**config.mk**
```make
export PLATFORM = ihp-sg13g2
export DESIGN_NAME = mlp_input_loader
export DESIGN_NICKNAME = d
export VERILOG_FILES = /design/src/rtl/mlp_input_loader.sv
export SDC_FILE = /design/constraint.sdc
export NUM_CORES = 2
export LEC_CHECK = 0
export BUFFER_PORTS_ARGS = -buffer_cell sg13g2_buf_2
export CAP_MARGIN = 15
export CORE_MARGIN = 22
export CORE_UTILIZATION = 52
export DETAILED_ROUTE_END_ITERATION = 10
export PLACE_DENSITY = 0.78
export SYNTH_ARGS = -nofsm -noshare
export SYNTH_HDL_FRONTEND = slang
export SYNTH_SLANG_ARGS = --single-unit
```
**constraint.sdc**
```tcl
create_clock -name clk -period 1.3 [get_ports clk]
set_input_delay 0.13 -clock clk [delete_from_list [all_inputs] [get_ports clk]]
set_output_delay 0.13 -clock clk [all_outputs]
set_load 0.005 [all_outputs]
```
**src/rtl/mlp_input_loader.sv**
```systemverilog
// Assembles IN_DIM DATA_W-bit features into one packed vector for the MLP core; MLP_LOADER_DBUF_EN adds a second bank.
// Latency: vec_valid rises the cycle after the final feature is accepted; all outputs registered.
// Backpressure: s_ready drops while every bank holds a complete vector; vec_out is held until vec_ready.
module mlp_input_loader #(
    parameter int IN_DIM = 64,
    parameter int DATA_W = 8,
    parameter int CNT_W  = 16
) (
    input  logic                     clk,
    input  logic                     rst_n,
    input  logic [DATA_W-1:0]        s_data,
    input  logic                     s_valid,
    output logic                     s_ready,
    input  logic                     s_last,
    output logic [DATA_W*IN_DIM-1:0] vec_out,
    output logic                     vec_valid,
    input  logic                     vec_ready,
    output logic                     frame_err,
    output logic [CNT_W-1:0]         vec_count
);
    localparam int IDX_W = (IN_DIM > 1) ? $clog2(IN_DIM) : 1;
    localparam int VEC_W = DATA_W * IN_DIM;

    typedef enum logic {FILL, HOLD} state_t;

    state_t             r_state;
    state_t             w_nxt_state;
    logic [IDX_W-1:0]   r_idx;
    logic [IDX_W-1:0]   w_nxt_idx;
    logic [VEC_W-1:0]   r_buf;
    logic [VEC_W-1:0]   r_vec;
    logic [VEC_W-1:0]   w_full_vec;
    logic [VEC_W-1:0]   w_nxt_vec;
    logic               r_s_ready;
    logic               r_vec_valid;
    logic               w_nxt_vec_valid;
    logic               r_frame_err;
    logic [CNT_W-1:0]   r_cnt;
    logic               w_in_xfer;
    logic               w_out_xfer;
    logic               w_last_idx;
    logic               w_done;
    logic               w_drop;
    logic               w_err;

    assign w_in_xfer  = s_valid & r_s_ready;
    assign w_out_xfer = r_vec_valid & vec_ready;
    assign w_last_idx = (r_idx == IDX_W'(IN_DIM - 1));
    assign w_done     = w_in_xfer & w_last_idx;
    assign w_drop     = w_in_xfer & ~w_last_idx & s_last;
    assign w_err      = w_drop | (w_done & ~s_last);

    // Fill buffer with the incoming feature merged in; what a completing transfer publishes.
    always_comb begin
        w_full_vec = r_buf;
        w_full_vec[int'(r_idx)*DATA_W +: DATA_W] = s_data;
    end

    always_comb begin
        w_nxt_state     = r_state;
        w_nxt_idx       = r_idx;
        w_nxt_vec       = r_vec;
        w_nxt_vec_valid = r_vec_valid;
        if (w_in_xfer) begin
            w_nxt_idx = (w_done || w_drop) ? '0 : r_idx + 1'b1;
        end
`ifdef MLP_LOADER_DBUF_EN
        // HOLD means the fill bank is also complete and waits behind vec_out.
        if (w_out_xfer) begin
            w_nxt_vec_valid = 1'b0;
        end
        case (r_state)
            FILL: begin
                if (w_done) begin
                    if (!r_vec_valid || w_out_xfer) begin
                        w_nxt_vec       = w_full_vec;
                        w_nxt_vec_valid = 1'b1;
                    end else begin
                        w_nxt_state = HOLD;
                    end
                end
            end
            HOLD: begin
                if (w_out_xfer) begin
                    w_nxt_vec       = r_buf;
                    w_nxt_vec_valid = 1'b1;
                    w_nxt_state     = FILL;
                end
            end
        endcase
`else
        case (r_state)
            FILL: begin
                if (w_done) begin
                    w_nxt_vec       = w_full_vec;
                    w_nxt_vec_valid = 1'b1;
                    w_nxt_state     = HOLD;
                end
            end
            HOLD: begin
                if (w_out_xfer) begin
                    w_nxt_vec_valid = 1'b0;
                    w_nxt_state     = FILL;
                end
            end
        endcase
`endif
    end

    always_ff @(posedge clk or negedge rst_n) begin
        if (!rst_n) begin
            r_state <= FILL;
        end else begin
            r_state <= w_nxt_state;
        end
    end

    always_ff @(posedge clk or negedge rst_n) begin
        if (!rst_n) begin
            r_idx       <= '0;
            r_buf       <= '0;
            r_vec       <= '0;
            r_s_ready   <= 1'b0;
            r_vec_valid <= 1'b0;
            r_frame_err <= 1'b0;
            r_cnt       <= '0;
        end else begin
            r_idx       <= w_nxt_idx;
            r_vec       <= w_nxt_vec;
            r_s_ready   <= (w_nxt_state == FILL);
            r_vec_valid <= w_nxt_vec_valid;
            r_frame_err <= w_err;
            if (w_in_xfer && !w_drop) begin
                r_buf <= w_full_vec;
            end
            if (w_out_xfer) begin
                r_cnt <= r_cnt + 1'b1;
            end
        end
    end

    assign s_ready   = r_s_ready;
    assign vec_out   = r_vec;
    assign vec_valid = r_vec_valid;
    assign frame_err = r_frame_err;
    assign vec_count = r_cnt;
endmodule

```
==> Word level (Yosys, flattened, before mapping) <==
Cells that the tools add are included.
{ "word_totals": {"reg_bits": 1050, "latchBits": 0, "ram_bits": 0, "mem_bits_ro": 0, "input_bits": 13, "output_inout_bits": 531, "memories": 0} }
{ "classes": {"addsub": 3, "n_mul": 0, "div": 0, "n_lt_le_gt_ge": 0, "n_eq_ne": 3, "n_shift": 2, "mux": 8, "bitwise": 11, "n_reduce_logical": 5} }
{ "op_table": {"columns": ["operator", "count"], "rows": [
  ["512-bit bitwise mux", 1],
  ["8-bit by 33-bit variable shift with 512-bit output (first input constant)", 1],
  ["8-bit by 33-bit variable part select with 512-bit output", 1],
  ["9-bit negation with 33-bit output", 1],
  ["16-bit by 1-bit adder with 16-bit output (second input constant)", 1],
  ["6-bit by 1-bit adder with 6-bit output (second input constant)", 1],
  ["1-bit AND", 6],
  ["6-bit == test (second input constant)", 1],
  ["6-bit two-way mux", 1],
  ["1-bit two-way mux", 4],
  ["1-bit inverter", 4],
  ["1-bit case mux with 2 select lines", 2],
  ["2-bit AND reduction", 2],
  ["2-bit by 1-bit inequality test with 1-bit output (second input constant)", 1],
  ["2-bit inequality test (second input constant)", 1],
  ["1-bit logical AND", 1],
  ["1-bit logical NOT", 1],
  ["1-bit logical OR", 1],
  ["1-bit OR", 1]
]} }

==> Logic depth before layout (Yosys ltp) <==
{ "logic_depth": {"depth_word": 6, "depth_mapped": 10, "depth_no_buf": 4} }

==> Worst setup path after synthesis <==
Ideal clock, no wire load.
{ "synth_path": {"kind": "reg-to-reg", "from": "reg r_idx[0]", "to": "reg r_buf[256]", "setup_time_ns": 0.122, "t_arrival_ns": 1.145, "required_time_ns": 1.178, "setup_slack_ns": 0.033, "stages_incl_launch_ff": 10, "n_path_buf": 5, "period_less_slack_ns": 1.267, "path_cell_list": "dfrbpq_1 buf_4 or2_1 buf_2 or2_1 buf_2 buf_2 nor3_1 buf_2 mux2_1"} }
{ "synth_between": {"elab_chain_len": 6} }
{ "synth_rtl": {"columns": ["element", "line_no", "source"], "rows": [
  ["start, declared", "28", "logic [IDX_W-1:0] r_idx;"],
  ["start signal, assigned", "128", "r_idx <= w_nxt_idx;"],
  ["branches (longest 6 deep; another with 9-bit negation with 33-bit output)", null, null],
  ["end signal, assigned", "134", "r_buf <= w_full_vec;"],
  ["end, declared", "30", "logic [VEC_W-1:0] r_buf;"]
]} }
Several ways; the timed one is not identified.
A chain may end at the register's enable or synchronous reset.

==> Worst setup path after layout <==
{ "layout_path": {"from": "reg r_idx[2]", "to": "reg r_buf[180]"} }
Same word-level chain as after synthesis.

==> results.sh <==
export IMPL_hold_slack_ns=0.137
export IMPL_stdcell_count=5011
export IMPL_stdcell_area_sq_mm=0.102
export IMPL_finalSetupTns_ns=-48.64
export IMPL_synth_seq_cells=1042
export IMPL_seq_area_sq_mm=0.0511
export IMPL_start_util=0.525
export IMPL_synth_seq_area_share=0.638
export IMPL_clock_path_buffers=4
export IMPL_drt_iter0_markers=2354
export IMPL_grt_pass1_vias=33693
export IMPL_core_sq_mm=0.152
export IMPL_hold_viol=0
export IMPL_place_hpwl_um=146000
export IMPL_synthCells=3809
export IMPL_finalCritPeriodShare=1.20
export IMPL_clk_pin_slew_worst_paths_ns=0.03
export IMPL_metal2_usage=0.307
export IMPL_viasPerCell=6.79
export IMPL_dp_cells=4758
export IMPL_use_metal4=0.00978
export IMPL_peakVddDrop_mv=24.7
export IMPL_max_stage_delay_ns=0.23
export IMPL_cp_start_kind="register"
export IMPL_final_common_cell="dfrbpq_1"
export IMPL_drv_fanout=1
export IMPL_setup_viol=693
export IMPL_antenna_left=0
export IMPL_rows=103
export IMPL_die_area_sq_mm=0.190
export IMPL_layout_nets=5022
export IMPL_leakage_uw=4.19
export IMPL_boundaryPins=544
export IMPL_critPathTopFamily="buffers and inverters"
export IMPL_cts_sinks=1042
export IMPL_grt_setup_unrepaired="true"
export IMPL_busiest_layer="Metal2"
export IMPL_min_period_ns=1.56
export IMPL_die_y_um=436
export IMPL_globalRoutemetal3Util=0.214
export IMPL_grt_max_degree=17
export IMPL_drive_gt1_frac=0.278
export IMPL_synth_cell_types=30
export IMPL_portBuffers=543
export IMPL_syn_cell_area_sq_mm=0.0800
export IMPL_wl_um=204000
export IMPL_end_kind="register"
export IMPL_gp_congestion=0.576
export IMPL_taps=0
export IMPL_fp_dieW_um=436
export IMPL_cts_tree="done"
export IMPL_layout_common_cells="dfrbpq_1 (1036), buf_2 (696), o21ai_1 (636), mux2_1 (489), nand2_1 (328)"
export IMPL_cts_buffers=180
export IMPL_cp_startpoint="r_idx[2]$_DFFE_PN0P_"
export IMPL_vias=34014
export IMPL_worst_slew_pin_slew_ns=0.261
export IMPL_hp_start="s_last"
export IMPL_n_fill_cell=6172
export IMPL_worst_path_buf_inv=4
export IMPL_drc=0
export IMPL_slowest_stage="nand4_1"
export IMPL_ys_warn_count=1
export IMPL_setup_ws_ns=-0.257
export IMPL_min_path_type="primary input to register"
export IMPL_synth_flop_cell="dfrbpq_1"
export IMPL_worstSetupPathType="register to register"
export IMPL_n_antenna_cell=0
export IMPL_antenna_found_initial=0
export IMPL_area_growth_pct=27.7
export IMPL_grt_pass1_wl_um=282000
export IMPL_cts_root_buf="buf_16"
export IMPL_dr_pass1_iters=5
export IMPL_violations="max-fanout violations, negative setup slack"
export IMPL_placed_cell_area_sq_mm=0.0906
export IMPL_syn_num_nets=3822
export IMPL_finalClockSkew_ns=0.0322
export IMPL_cts_htree_levels=5
export IMPL_avgSynthCellArea_sq_um=21.0
export IMPL_status="complete, but fails checks"
export IMPL_rr_startpoint="r_idx[2]$_DFFE_PN0P_"
export IMPL_cellPowerDensity_mw_per_mm2=753
export IMPL_crit_fanout=7
export IMPL_grt_util_all_layers=0.131
export IMPL_critPathRequiredTime_ns=1.55
export IMPL_maxCapViolCount=0
export IMPL_multi_input_area_sq_mm=0.0234
export IMPL_slew_violations=0
export IMPL_slew_headroom=0.896
export IMPL_clkLatencyLatePin_ns=0.42
export IMPL_worstPathCellList="nand4_1 -> o21ai_1 -> buf_4 -> nand3_1 -> buf_8 -> buf_1 -> buf_4 -> o21ai_1"
export IMPL_fmax_ghz=0.642
export IMPL_gr_total_overflow=0
export IMPL_critPathArrivalTime_ns=1.81
export IMPL_wl_per_cell_um=40.8
export IMPL_dp_slack_ns=-0.286
[power breakdown]
part,internal [uW],switching [uW],total [uW]
sequential,43300,300,43600
combinational,1080,1580,2660
clock,20600,10100,30600
[sequential cells by signal, summed over array words and instances, names as in the netlist]
signal     flops
vec_out      512
r_buf        504
vec_count     16
r_idx          6
frame_err      1
r_state        1
s_ready        1
vec_valid      1
[final timing paths]
check	to	slack (ns)	cells after the start
hold / removal	r_idx[1]$_DFFE_PN0P_	0.14	5
min in group asynchronous	r_buf[229]$_DFFE_PN0P_	0.21	2
setup reg to reg	r_buf[180]$_DFFE_PN0P_	-0.26	8
max in group asynchronous	vec_out[424]$_DFFE_PN0P_	0.46	7
setup / recovery	r_buf[180]$_DFFE_PN0P_	-0.26	8
hold reg to reg	vec_count[15]$_DFFE_PN0P_	0.28	1
[cell usage after synthesis (all sizes together) (13+ instances only)]
master / instances / area (sq um)
xnor2: 14 / 203
buf: 419 / 4480
o21ai: 636 / 5770
nand2: 333 / 2420
nor3: 31 / 296
nand3: 214 / 1940
nor2b: 25 / 227
a21oi: 245 / 2220
dfrbpq: 1042 / 51000
or4: 28 / 406
nand4: 13 / 142
mux2: 489 / 8870
inv: 270 / 1470
[metrics by stage]
step	util	total power, uW
floorplan	-	44800
CTS	0.654	76500
detailed placement	0.594	46300
finish	0.670	76900
global placement	0.594	46200
global route	0.670	78100
[metal layers]
| metal | up-vias | wire (um) |
|---|---|---|
| Metal5 | - | 548 |
| Metal4 | 30 | 11600 |
| Metal3 | 1334 | 92200 |
| Metal2 | 16522 | 100000 |
| Metal1 | 16128 | - |
[worst reg2reg max path, stage by stage, from the launching register on]
cell and delay [ns]:
dfrbpq_2 0.22, nand4_1 0.23, o21ai_1 0.20, buf_4 0.16, nand3_1 0.17, buf_8 0.15
buf_1 0.09, buf_4 0.08, o21ai_1 0.12
[cell type report]
cell class	instances	area share
repair buffers	1437	0.175
inverters	270	0.0144
clock buffers	184	0.0817
flip-flops and latches	1042	0.500
multi-input cells	2078	0.229
[timing repair]
action	in CTS	in global routing
setup endpoints to repair	745	975
hold buffers	3	1
gates resized for setup	104	237
pin swaps	26	88
hold endpoints to repair	7	2
setup buffers	21	49
[logic make-up (layout without fill, tap and decap cells)]
| group | Yosys count | in the layout | share of synthesized area |
|---|---|---|---|
| buf+inv | 689 | 1891 | 0.0743 |
| mux | 489 | 489 | 0.111 |
| simple gates | 688 | 688 | 0.0731 |
| xor+xnor | 17 | 17 | 0.00308 |
| flops | 1042 | 1042 | 0.638 |
| compound gates | 884 | 884 | 0.100 |
Note: power is estimated with default switching activity, not from simulation.
